$ cat src/rtl/uart_rx_core_pkg.sv
// rtl/uart_rx_core_pkg.sv - shared UART codes: parity modes, FSM encodings, counter width helper
package uart_rx_core_pkg;

   localparam int PAR_NONE = 0;
   localparam int PAR_EVEN = 1;
   localparam int PAR_ODD  = 2;

   localparam logic [2:0] ST_IDLE   = 3'd0;
   localparam logic [2:0] ST_START  = 3'd1;
   localparam logic [2:0] ST_DATA   = 3'd2;
   localparam logic [2:0] ST_PARITY = 3'd3;
   localparam logic [2:0] ST_STOP   = 3'd4;
   localparam logic [2:0] ST_LOAD   = 3'd5;

   typedef struct packed {
      logic parity;
      logic frame;
   } rx_err_t;

   function automatic int os_cnt_w(input int osr);
      return $clog2(osr);
   endfunction

endpackage

$ cat src/rtl/uart_sync2.sv
// rtl/uart_sync2.sv - two-flop synchroniser with parameterised reset value
module uart_sync2 #(
   parameter logic RST_VAL = 1'b1
) (
   input  logic clk,
   input  logic rst_n,
   input  logic d_i,
   output logic q_o
);

   logic meta_q;
   logic sync_q;

   always_ff @(posedge clk or negedge rst_n) begin
      if (!rst_n) begin
         meta_q <= RST_VAL;
         sync_q <= RST_VAL;
      end else begin
         meta_q <= d_i;
         sync_q <= meta_q;
      end
   end

   assign q_o = sync_q;

endmodule

$ cat src/rtl/uart_rx_core.sv
// rtl/uart_rx_core.sv - oversampling UART receiver with majority vote and valid/ready holding register
module uart_rx_core
   import uart_rx_core_pkg::*;
#(
   parameter int DATA_W    = 8,
   parameter int OSR       = 16,
   parameter int PARITY    = PAR_NONE,
   parameter int STOP_BITS = 1
) (
   input  logic              clk,
   input  logic              rst,
   input  logic              rx_en,
   input  logic              rx_in,
   input  logic              os_tick,
   output logic [DATA_W-1:0] rx_data,
   output logic              rx_valid,
   input  logic              rx_ready,
   output logic              parity_err,
   output logic              frame_err,
   output logic              overrun,
   output logic              busy
);

   localparam int CNT_W = 4;
   localparam int OS_W  = os_cnt_w(OSR);

   localparam logic [OS_W-1:0]  OS_LAST   = OS_W'(OSR - 1);
   localparam logic [OS_W-1:0]  OS_SAMP_LO = OS_W'(OSR / 2 - 1);
   localparam logic [OS_W-1:0]  OS_SAMP_HI = OS_W'(OSR / 2 + 1);
   localparam logic [CNT_W-1:0] DATA_LAST = CNT_W'(DATA_W - 1);
   localparam logic [CNT_W-1:0] STOP_LAST = CNT_W'(STOP_BITS - 1);

   logic              rx_s;
   logic              rx_prev_q;
   logic              fall;
   logic              period_end;
   logic              vote;

   logic [2:0]        state_q,   state_d;
   logic [OS_W-1:0]   os_cnt_q,  os_cnt_d;
   logic [CNT_W-1:0]  bit_cnt_q, bit_cnt_d;
   logic [2:0]        samp_q,    samp_d;
   logic [DATA_W-1:0] shift_q,   shift_d;
   rx_err_t           err_q,     err_d;

   logic [DATA_W-1:0] rx_data_q,  rx_data_d;
   logic              rx_valid_q, rx_valid_d;
   rx_err_t           out_err_q,  out_err_d;
   logic              overrun_q,  overrun_d;
   logic              load_ok;
   logic              handshake;

   uart_sync2 #(
      .RST_VAL (1'b1)
   ) u_sync_rx (
      .clk   (clk),
      .rst_n (rst),
      .d_i   (rx_in),
      .q_o   (rx_s)
   );

   // Re-arming needs a real 1->0 edge, so a held-low break cannot restart frames.
   assign fall       = rx_prev_q & ~rx_s;
   assign period_end = os_tick & (os_cnt_q == OS_LAST);
   assign vote       = (samp_q[0] & samp_q[1]) | (samp_q[0] & samp_q[2]) | (samp_q[1] & samp_q[2]);

   always_comb begin
      state_d   = state_q;
      os_cnt_d  = os_cnt_q;
      bit_cnt_d = bit_cnt_q;
      samp_d    = samp_q;
      shift_d   = shift_q;
      err_d     = err_q;

      if (state_q != ST_IDLE && state_q != ST_LOAD && os_tick) begin
         os_cnt_d = period_end ? '0 : os_cnt_q + OS_W'(1);
         if (os_cnt_q >= OS_SAMP_LO && os_cnt_q <= OS_SAMP_HI) begin
            samp_d = {samp_q[1:0], rx_s};
         end
      end

      case (state_q)
         ST_IDLE: begin
            if (fall) begin
               state_d  = ST_START;
               os_cnt_d = '0;
               err_d    = '0;
            end
         end
         ST_START: begin
            if (period_end) begin
               if (vote) begin
                  state_d = ST_IDLE;
               end else begin
                  state_d   = ST_DATA;
                  bit_cnt_d = '0;
               end
            end
         end
         ST_DATA: begin
            if (period_end) begin
               shift_d = {vote, shift_q[DATA_W-1:1]};
               if (bit_cnt_q == DATA_LAST) begin
                  state_d   = (PARITY != PAR_NONE) ? ST_PARITY : ST_STOP;
                  bit_cnt_d = '0;
               end else begin
                  bit_cnt_d = bit_cnt_q + CNT_W'(1);
               end
            end
         end
         ST_PARITY: begin
            if (period_end) begin
               err_d.parity = ((vote ^ (^shift_q)) != (PARITY == PAR_ODD));
               state_d      = ST_STOP;
            end
         end
         ST_STOP: begin
            if (period_end) begin
               if (!vote) begin
                  err_d.frame = 1'b1;
               end
               if (bit_cnt_q == STOP_LAST) begin
                  state_d = ST_LOAD;
               end else begin
                  bit_cnt_d = bit_cnt_q + CNT_W'(1);
               end
            end
         end
         ST_LOAD: state_d = ST_IDLE;
         default: state_d = ST_IDLE;
      endcase

      if (!rx_en) begin
         state_d = ST_IDLE;
      end
   end

   // Output holding register: a completed frame only lands when the slot is free or draining now.
   assign handshake = rx_valid_q & rx_ready;
   assign load_ok   = ~rx_valid_q | rx_ready;

   always_comb begin
      rx_data_d  = rx_data_q;
      out_err_d  = out_err_q;
      rx_valid_d = rx_valid_q & ~rx_ready;
      overrun_d  = overrun_q;

      if (handshake) begin
         overrun_d = 1'b0;
      end
      if (state_q == ST_LOAD) begin
         if (load_ok) begin
            rx_data_d  = shift_q;
            out_err_d  = err_q;
            rx_valid_d = 1'b1;
         end else begin
            overrun_d = 1'b1;
         end
      end
   end

   always_ff @(posedge clk or negedge rst) begin
      if (!rst) begin
         rx_prev_q  <= 1'b1;
         state_q    <= ST_IDLE;
         os_cnt_q   <= '0;
         bit_cnt_q  <= '0;
         samp_q     <= '0;
         shift_q    <= '0;
         err_q      <= '0;
         rx_data_q  <= '0;
         rx_valid_q <= 1'b0;
         out_err_q  <= '0;
         overrun_q  <= 1'b0;
      end else begin
         rx_prev_q  <= rx_s;
         state_q    <= state_d;
         os_cnt_q   <= os_cnt_d;
         bit_cnt_q  <= bit_cnt_d;
         samp_q     <= samp_d;
         shift_q    <= shift_d;
         err_q      <= err_d;
         rx_data_q  <= rx_data_d;
         rx_valid_q <= rx_valid_d;
         out_err_q  <= out_err_d;
         overrun_q  <= overrun_d;
      end
   end

   assign rx_data    = rx_data_q;
   assign rx_valid   = rx_valid_q;
   assign parity_err = out_err_q.parity;
   assign frame_err  = out_err_q.frame;
   assign overrun    = overrun_q;
   assign busy       = (state_q != ST_IDLE);

endmodule

$ cat config.mk
export PLATFORM = ihp-sg13g2
export DESIGN_NAME = uart_rx_core
export DESIGN_NICKNAME = d
export VERILOG_FILES = /design/src/rtl/uart_rx_core_pkg.sv /design/src/rtl/uart_sync2.sv /design/src/rtl/uart_rx_core.sv
export SDC_FILE = /design/constraint.sdc
export NUM_CORES = 1
export LEC_CHECK = 0
export BUFFER_PORTS_ARGS = -buffer_cell sg13g2_buf_2
export CAP_MARGIN = 5
export CORE_MARGIN = 18
export CORE_UTILIZATION = 55
export CTS_BUF_LIST = sg13g2_buf_4 sg13g2_buf_8 sg13g2_buf_16
export DETAILED_ROUTE_END_ITERATION = 16
export PLACE_DENSITY_LB_ADDON = 0.25
export SKIP_CTS_REPAIR_TIMING = 1
export SKIP_LAST_GASP = 1
export SLEW_MARGIN = 10
export SYNTH_ARGS = -nofsm -noshare
export SYNTH_HDL_FRONTEND = slang
export SYNTH_SLANG_ARGS = --single-unit
$ cat constraint.sdc
create_clock -name clk -period 1.9 [get_ports clk]
set_input_delay 0.57 -clock clk [delete_from_list [all_inputs] [get_ports clk]]
set_output_delay 0.57 -clock clk [all_outputs]
set_load 0.05 [all_outputs]
==> impl_metrics.json, run 1 <==
{
  "worstPathMaxFanout": 8,
  "placement.cell_area_um2": 3430,
  "clock_power_share_pct": 22.9,
  "grt_setup_unrepaired": "false",
  "tap_cells": 0,
  "timing.clock.skew_ns": 0.00677,
  "combPwrFrac_pct": 2.9,
  "drt_first_pass_iters": 4,
  "ys_seq_area_share_pct": 58.6,
  "timing.setup.critical_path_class": "reg2out",
  "detailroute.via_count": 1202,
  "syn-cell-area_um2": 3260,
  "largest_net_degree_at_the_start_of_global_routing": 9,
  "fp.dieW_um": 113,
  "finalSetupTns_ns": 0,
  "gp_congestion": 0.453,
  "gr_metal2_demand_resource_pct": 14.2,
  "synth_fp_nets": 168,
  "synth.top_cells.by_area": "dfrbpq_1, mux2_1, xnor2_1",
  "place_inst": 185,
  "timing.critical_path.from_type": "register",
  "core_area_um2": 5770,
  "final_cells": 195,
  "setup_viol": 0,
  "synthesis.instances": 162,
  "maxSlewHeadroom_pct": 86.1,
  "final_hold_viol_count": 0,
  "first_pass_grt_wire_length_mm": 7.60,
  "synthFlopType": "dfrbpq_1",
  "crit_path_end_kind": "output pin",
  "ys.warnings.count": 1,
  "antenna_violations_before_repair": 0,
  "clk_pin_slew_ns": 0.04,
  "fmaxAchievable_mhz": 682,
  "io_buffers": 18,
  "metal4RoutedLength_um": 185,
  "initial_utilization_pct": 56.5,
  "vdd_ir_drop_max_mv": 2.79,
  "grt.metal3_usage_pct": 8.52,
  "post_synth_most_frequent_cells": "dfrbpq_1, mux2_1, o21ai_1",
  "place_worst_setup_slack_ns": 0.459,
  "post_synth_num_cell_types": 24,
  "cellLeakagePower_uw": 0.158,
  "metal3WireLength_mm": 1.89,
  "final_design_area_no_fill_um2": 3570,
  "site_rows": 20,
  "internal_power_uw": 1310,
  "finalWorstPathRequiredPeriod_ns": 1.47,
  "num_antenna_cells": 0,
  "grt_pass1_vias": 1264,
  "detail-route-antenna-nets": 0,
  "switching_share_pct": 13.9,
  "clk-insertion-delay-late_ns": 0.22,
  "yosys.cell_count.top_type": "dfrbpq_1",
  "post_synth.cell_area_avg_um2": 20.1,
  "finalNetCount": 202,
  "post-route-worst-setup-slack_ns": 0.433,
  "clock_path_buffers": 2,
  "p_per_area_nw_per_um2": 426,
  "worst_pin_slew_ns": 0.349,
  "finish.utilization_pct": 61.8,
  "viasPerCell": 6.16,
  "run_status": "completed",
  "clock_tree_from_tritoncts": "built",
  "maxSlewViolCount": 0,
  "synth.ff_latch_count": 39,
  "cp.required_ns": 1.33,
  "number_of_max_fanout_violations_in_the_final_report": 0,
  "area_delta_synth_final_pct": 9.35,
  "globalRoute.busiestLayer": "Metal2",
  "cts_root_buf": "buf_4",
  "layout_cell_share_with_drive_strength_beyond_1_pct": 14.9,
  "clkSinkCount": 39,
  "htreeDepth": 3,
  "wl_per_cell_um": 23.5,
  "drv.max_cap_violation_count": 0,
  "die_area_um2": 12800,
  "finalWirelength_mm": 4.58,
  "drc_errors": 0,
  "gr-usage-metal4_pct": 0.305,
  "share_of_the_synthesized_area_in_the_top_cell_type_pct": 58.6,
  "power.share.sequential_pct": 74.2,
  "post-route-period-util_pct": 77.2,
  "switching_power_uw": 211,
  "wirelength_metal2_mm": 2.51,
  "die_y_um": 113,
  "drt-initial-drc-count": 101,
  "grt.total_usage_pct": 5.57,
  "hold_class": "reg2reg",
  "crit_arrival_ns": 0.90,
  "place_hpwl_mm": 3.53,
  "netlist.top_cell.by_area": "dfrbpq_1",
  "globalRoute.totalOverflow": 0,
  "floorplan.io_pins": 19,
  "tritoncts.num_buffers": 9
}
==> per-stage QoR <==
| stage | hold slack (ns) | total power, uW |
|---|---|---|
| finish | 0.197 | 1520 |
| global route | 0.206 | 1570 |
| CTS | 0.200 | 1530 |
| detailed placement | 0.189 | 1190 |
| global placement | 0.188 | 1180 |
| floorplan | 0.184 | 1160 |
==> flip-flops by register name (all words and copies together), names as in the netlist <==
register          count
bit_cnt_q             4
shift_q               8
frame_err             1
parity_err            1
rx_data               8
state_q               3
rx_valid              1
overrun               1
err_q                 2
u_sync_rx.meta_q      1
u_sync_rx.q_o         1
samp_q                3
os_cnt_q              4
rx_prev_q             1
==> cell type report <==
class	instances	area (um^2)
fillers	280	2200
flip-flops and latches	39	1910
clock buffers	9	131
clock inverters	1	5.44
inverters	12	65.3
multi-input cells	106	1220
repair buffers	28	236
==> logic make-up (layout without fill, tap and decap cells) <==
kind of cell	Yosys count	in the layout	synth area share, %
AO/OA/AOI/OAI	22	22	6.45
XOR/XNOR	12	12	5.34
buffers and inverters	17	50	4.06
flip-flops	39	39	58.6
multiplexers	21	21	11.7
AND/OR/NAND/NOR	51	51	13.9
==> power by group through the flow <==
stage                     sequential, uW  clock (uW)  combinational (uW)
after global routing                1130         393                50.2
after global placement              1140           0                44.1
after detailed placement            1140           0                45.2
after CTS                           1130         360                45.3
after floorplan                     1140           0                20.5
final                               1130         348                44.6
==> cell usage in the layout, fill, tap and decap left out, drive strengths merged <==
cell type,count
buf,37
nand3b,1
nand3,6
nor2b,5
nor2,12
and2,1
a21oi,4
mux2,21
o21ai,14
xor2,2
nand2b,2
nand4,2
a21o,2
xnor2,10
nor3,8
nor4,3
and3,2
dfrbpq,39
nand2,9
a22oi,2
inv,13
==> path summary, 6_finish.rpt <==
kind	from	to	slack (ns)	depth (start not counted)
max	state_q[1]$_DFFE_PN0P_	busy	0.43	4
min	u_sync_rx.meta_q$_DFF_PN1_	u_sync_rx.q_o$_DFF_PN1_	0.20	0
max reg2reg	state_q[1]$_DFFE_PN0P_	parity_err$_DFFE_PN0P_	0.61	6
min reg2reg	u_sync_rx.meta_q$_DFF_PN1_	u_sync_rx.q_o$_DFF_PN1_	0.20	0
max in group asynchronous	rst	u_sync_rx.meta_q$_DFF_PN1_	1.03	2
min in group asynchronous	rst	u_sync_rx.q_o$_DFF_PN1_	0.58	1
==> metal layers <==
metal	vias to the layer above	part of all wire, %
Metal5	-	0
Metal4	0	4.0
Metal3	35	41
Metal2	514	55
Metal1	653	-
==> worst max-delay path, stage by stage (launching register included) <==
cell and delay [ns]:
dfrbpq_1 0.18, buf_1 0.13, nor3_1 0.15, inv_1 0.07
buf_2 0.14
Note: power is estimated with default switching activity, not from simulation.
==> run 2, diff against run 1 <==
CORE_UTILIZATION = 52   (was 55)
clock period = 1.25 ns   (was 1.9 ns; I/O delays follow)
==> run 2 against run 1 <==
Net effect:
- die area up 3.9%
- combinational power up 66%
- sequential share of layout area down 1.2 points
- routed wire length up 3.6%
- sequential power up 52%
==> impl_metrics.json, run 2 (synthesis results as in run 1) <==
{
  "run_status": "completed",
  "antenna_violations_before_repair": 0,
  "clock_path_buffers": 2,
  "largest_net_degree_at_the_start_of_global_routing": 9,
  "setup_viol": 0,
  "finalNetCount": 207,
  "clk-insertion-delay-late_ns": 0.22,
  "maxSlewViolCount": 0,
  "gr-usage-metal4_pct": 0,
  "grt.total_usage_pct": 5.48,
  "initial_utilization_pct": 54.8,
  "post-route-worst-setup-slack_ns": 0.0436,
  "worst_setup_path_start": "state_q[1]$_DFFE_PN0P_",
  "hold_class": "reg2reg",
  "r2r_setup_slack_ns": 0.09,
  "worstPathMaxFanout": 5,
  "finalSetupTns_ns": 0,
  "drt-initial-drc-count": 63,
  "layout_cell_share_with_drive_strength_beyond_1_pct": 18.5,
  "fp.dieW_um": 115,
  "place_hpwl_mm": 3.68,
  "globalRoute.totalOverflow": 0,
  "maxSlewHeadroom_pct": 89.6,
  "cp.required_ns": 0.88,
  "grt.metal3_usage_pct": 8.38,
  "core_area_um2": 5950,
  "globalRoute.busiestLayer": "Metal2",
  "gr_metal2_demand_resource_pct": 14.3,
  "cells_on_worst_reg2reg_path": 5,
  "regToRegStartpoint": "state_q[2]$_DFFE_PN0P_",
  "finalWirelength_mm": 4.75,
  "p_per_area_nw_per_um2": 634,
  "grt_setup_unrepaired": "true",
  "cts_root_buf": "buf_4",
  "place_worst_setup_slack_ns": 0.0612,
  "first_pass_grt_wire_length_mm": 7.78,
  "detailroute.via_count": 1250,
  "clock_tree_from_tritoncts": "built",
  "die_y_um": 115,
  "leading_cell_type_in_the_layout_fill_and_taps_excluded": "dfrbpq_1",
  "wl_per_cell_um": 23.7,
  "drv.max_cap_violation_count": 0,
  "worst_pin_slew_ns": 0.260,
  "floorplan.io_pins": 19,
  "area_delta_synth_final_pct": 11.9,
  "io_buffers": 18,
  "drc_errors": 0,
  "finalWorstPathRequiredPeriod_ns": 1.21,
  "tritoncts.num_buffers": 9,
  "die_area_um2": 13300,
  "fmaxAchievable_mhz": 829,
  "vdd_ir_drop_max_mv": 4.34,
  "worst_setup_path_endpoint": "busy",
  "number_of_max_fanout_violations_in_the_final_report": 0,
  "htreeDepth": 3,
  "tap_cells": 0,
  "timing.setup.critical_path_class": "reg2out",
  "timing.critical_path.from_type": "register",
  "crit_path_end_kind": "output pin",
  "num_antenna_cells": 0,
  "final_hold_viol_count": 0,
  "viasPerCell": 6.25,
  "crit_arrival_ns": 0.83,
  "clkSinkCount": 39,
  "post-route-period-util_pct": 96.5,
  "cellLeakagePower_uw": 0.161,
  "timing.rr.end": "rx_data[3]$_DFFE_PN0P_",
  "detail-route-antenna-nets": 0,
  "most_used_cells_in_the_layout_excluding_fill_and_tap_cells": "dfrbpq_1, buf_2, mux2_1, o21ai_1, inv_1",
  "gp_congestion": 0.490,
  "clk_pin_slew_ns": 0.04,
  "drt_first_pass_iters": 4,
  "timing.clock.skew_ns": 0.00440,
  "site_rows": 20,
  "grt_pass1_vias": 1323
}
-- run 2: through the flow --
stage | power (uW) | hold slack (ns) | instances | util (%) | instance area, um^2
after CTS | 2320 | 0.198 | 200 | 61.0 | 3630
after global routing | 2380 | 0.208 | 200 | 61.3 | 3650
after detailed placement | 1810 | 0.187 | 190 | 58.7 | 3490
after floorplan | 1770 | 0.184 | 162 | - | 3260
final | 2310 | 0.197 | 200 | 61.3 | 3650
after global placement | 1800 | 0.185 | 190 | 58.7 | 3490
-- run 2: where the power goes --
part	total [uW]	switching (uW)	internal (uW)
Combinational	74.1	48.6	25.5
Clock	520	254	266
Sequential	1720	11.7	1700
-- run 2: final cells by class --
cell class / instances / area (um^2)
fill: 312 / 2300
multi-input combinational: 106 / 1220
sequential: 39 / 1910
timing repair buffer: 33 / 310
inverter: 12 / 65.3
clock buffer: 9 / 131
clock inverter: 1 / 5.44
-- run 2: worst max-delay path, stage by stage (launching register included) --
cell	delay (ns)
dfrbpq_1	0.21
buf_2	0.11
nor3_2	0.11
inv_1	0.07
buf_4	0.11
-- run 2: layer usage --
layer	up-vias	routed length, um
Metal1	663	-
Metal2	558	2580
Metal3	29	2040
Metal4	0	119
Metal5	-	0
-- run 2: how the worst min path moves through the flow --
| stage | slack, ns | to | cells past startpoint | startpoint |
|---|---|---|---|---|
| after floorplan | 0.18 | u_sync_rx.q_o$_DFF_PN1_ | 0 | u_sync_rx.meta_q$_DFF_PN1_ |
| after CTS | 0.20 | u_sync_rx.q_o$_DFF_PN1_ | 0 | u_sync_rx.meta_q$_DFF_PN1_ |
| after global routing | 0.21 | u_sync_rx.q_o$_DFF_PN1_ | 0 | u_sync_rx.meta_q$_DFF_PN1_ |
| after detailed placement | 0.19 | u_sync_rx.q_o$_DFF_PN1_ | 0 | u_sync_rx.meta_q$_DFF_PN1_ |
| final | 0.20 | u_sync_rx.q_o$_DFF_PN1_ | 0 | u_sync_rx.meta_q$_DFF_PN1_ |
| after global placement | 0.19 | u_sync_rx.q_o$_DFF_PN1_ | 0 | u_sync_rx.meta_q$_DFF_PN1_ |
==> run 3, diff against run 2 <==
==> constraint.sdc (replaced) <==
create_clock -name clk -period 1.25 [get_ports clk]
set_input_delay 0.25 -clock clk [delete_from_list [all_inputs] [get_ports clk]]
set_output_delay 0.25 -clock clk [all_outputs]
set_load 0.05 [all_outputs]
==> run 3 against run 2 <==
Net effect:
- via count fell by 2.3%
- critical path depth rose by 2
- flip-flop and latch count did not move
- clock-buffer cell count did not move
==> impl_metrics.json, run 3 (synthesis results as in run 1) <==
{
  "maxSlewViolCount": 0,
  "maxSlewHeadroom_pct": 91.5,
  "leading_cell_type_in_the_layout_fill_and_taps_excluded": "dfrbpq_1",
  "drt_first_pass_iters": 4,
  "floorplan.io_pins": 19,
  "final_hold_viol_count": 0,
  "wirelength_metal2_mm": 2.53,
  "cp.required_ns": 1.35,
  "die_y_um": 115,
  "slowest_delay_ns": 0.22,
  "initial_utilization_pct": 54.8,
  "post-layout-total-power_uw": 2320,
  "finalNetCount": 209,
  "timing.setup.critical_path_class": "reg2reg",
  "io_buffers": 18,
  "crit_path_end_kind": "register",
  "place_inst": 190,
  "metal4RoutedLength_um": 67,
  "placement.cell_area_um2": 3490,
  "clk_pin_slew_ns": 0.04,
  "vdd_ir_drop_max_mv": 5.02,
  "cts_root_buf": "buf_4",
  "run_status": "completed",
  "tap_cells": 0,
  "crit_arrival_ns": 1.30,
  "min_delay_worst_endpoint": "u_sync_rx.meta_q$_DFF_PN1_",
  "worstPathMaxFanout": 7,
  "fmaxAchievable_mhz": 835,
  "final_design_area_no_fill_um2": 3650,
  "detail-route-antenna-nets": 0,
  "final_cells": 202,
  "post-route-period-util_pct": 95.9,
  "fp.dieW_um": 115,
  "core_area_um2": 5950,
  "finalSetupTns_ns": 0,
  "globalRoute.totalOverflow": 0,
  "clock_tree_from_tritoncts": "built",
  "area_delta_synth_final_pct": 11.9,
  "num_antenna_cells": 0,
  "setup_viol": 0,
  "largest_net_degree_at_the_start_of_global_routing": 9,
  "die_area_um2": 13300,
  "crit_slowest_cell": "dfrbpq_1",
  "layout_cell_share_with_drive_strength_beyond_1_pct": 17.3,
  "min_delay_path_depth": 2,
  "number_of_max_fanout_violations_in_the_final_report": 0,
  "viasPerCell": 6.04,
  "cellLeakagePower_uw": 0.164,
  "finalWirelength_mm": 4.77,
  "grt_pass1_vias": 1288,
  "clkSinkCount": 39,
  "wl_per_cell_um": 23.6,
  "site_rows": 20,
  "timing.rr.end": "bit_cnt_q[1]$_DFFE_PN0P_",
  "timing.clock.skew_ns": 0.00617,
  "finalWorstPathRequiredPeriod_ns": 1.20,
  "metal3WireLength_mm": 2.17,
  "clock_path_buffers": 2,
  "cells_on_worst_reg2reg_path": 6,
  "p_per_area_nw_per_um2": 635,
  "first_pass_grt_wire_length_mm": 7.99,
  "timing.critical_path.from_type": "register",
  "holdCritStartpoint": "rx_in",
  "most_used_cells_in_the_layout_excluding_fill_and_tap_cells": "dfrbpq_1, buf_2, mux2_1, o21ai_1, inv_1",
  "detailroute.via_count": 1221,
  "antenna_violations_before_repair": 0,
  "hold_class": "in2reg",
  "tritoncts.num_buffers": 9,
  "gp_congestion": 0.487,
  "drv.max_cap_violation_count": 0,
  "grt.total_usage_pct": 5.73,
  "drt-initial-drc-count": 127,
  "drc_errors": 0,
  "r2r_setup_slack_ns": 0.05,
  "regToRegStartpoint": "os_cnt_q[1]$_DFF_PN0_",
  "htreeDepth": 3,
  "grt_setup_unrepaired": "true",
  "place_hpwl_mm": 3.60,
  "clk-insertion-delay-late_ns": 0.22,
  "path_cells": "and3_2 > nand3_1 > buf_2 > a21o_1 > o21ai_1 > nand2b_1",
  "worst_pin_slew_ns": 0.214
}
-- run 3: area by class of cell --
class                           count  area (um^2)
Clock buffer                        9          131
Clock inverter                      1         5.44
Fill cell                         297         2300
Inverter                           12         65.3
Multi-Input combinational cell    106         1220
Sequential cell                    39         1910
Timing Repair Buffer               35          318
-- run 3: metal layers --
layer   share of wire [%]  vias up  global-route usage [%]
Metal1                  -      664                       -
Metal2                 53      544                    14.3
Metal3                 46       13                    9.22
Metal4                1.4        0                       0
Metal5                  0        -                       0
-- run 3: worst max path at each step --
| stage | startpoint | endpoint | slack (ns) | depth (start not counted) |
|---|---|---|---|---|
| detailed placement | os_cnt_q[1]$_DFF_PN0_ | bit_cnt_q[3]$_DFFE_PN0P_ | 0.07 | 6 |
| global placement | os_cnt_q[1]$_DFF_PN0_ | bit_cnt_q[3]$_DFFE_PN0P_ | 0.12 | 6 |
| finish | os_cnt_q[1]$_DFF_PN0_ | bit_cnt_q[1]$_DFFE_PN0P_ | 0.05 | 6 |
| global route | state_q[2]$_DFFE_PN0P_ | busy | -0.02 | 4 |
| floorplan | os_cnt_q[1]$_DFF_PN0_ | shift_q[7]$_DFFE_PN0P_ | 0.13 | 5 |
| CTS | os_cnt_q[1]$_DFF_PN0_ | bit_cnt_q[1]$_DFFE_PN0P_ | 0.03 | 6 |
-- run 3: worst max-delay path: cells and delay by family (launching register included) --
family | cells | cell delay (ns)
DFF | 1 | 0.22
buffers and inverters | 1 | 0.15
and+or+nand+nor | 3 | 0.41
AOI/OAI and AO/OA | 2 | 0.30
-- run 3: per-stage QoR --
step | hold slack, ns | utilization, % | worst slack [ns]
floorplan | 0.184 | - | 0.133
global placement | 0.187 | 58.6 | 0.120
detailed placement | 0.192 | 58.6 | 0.0704
CTS | 0.130 | 60.9 | 0.0344
global route | 0.120 | 61.3 | -0.0187
finish | 0.139 | 61.3 | 0.0518
-- run 3: report_power, final --
| group | total [uW] | internal (uW) | switching, uW |
|---|---|---|---|
| clock | 527 | 266 | 261 |
| combinational | 75.1 | 26.3 | 48.8 |
| sequential | 1710 | 1700 | 10.5 |
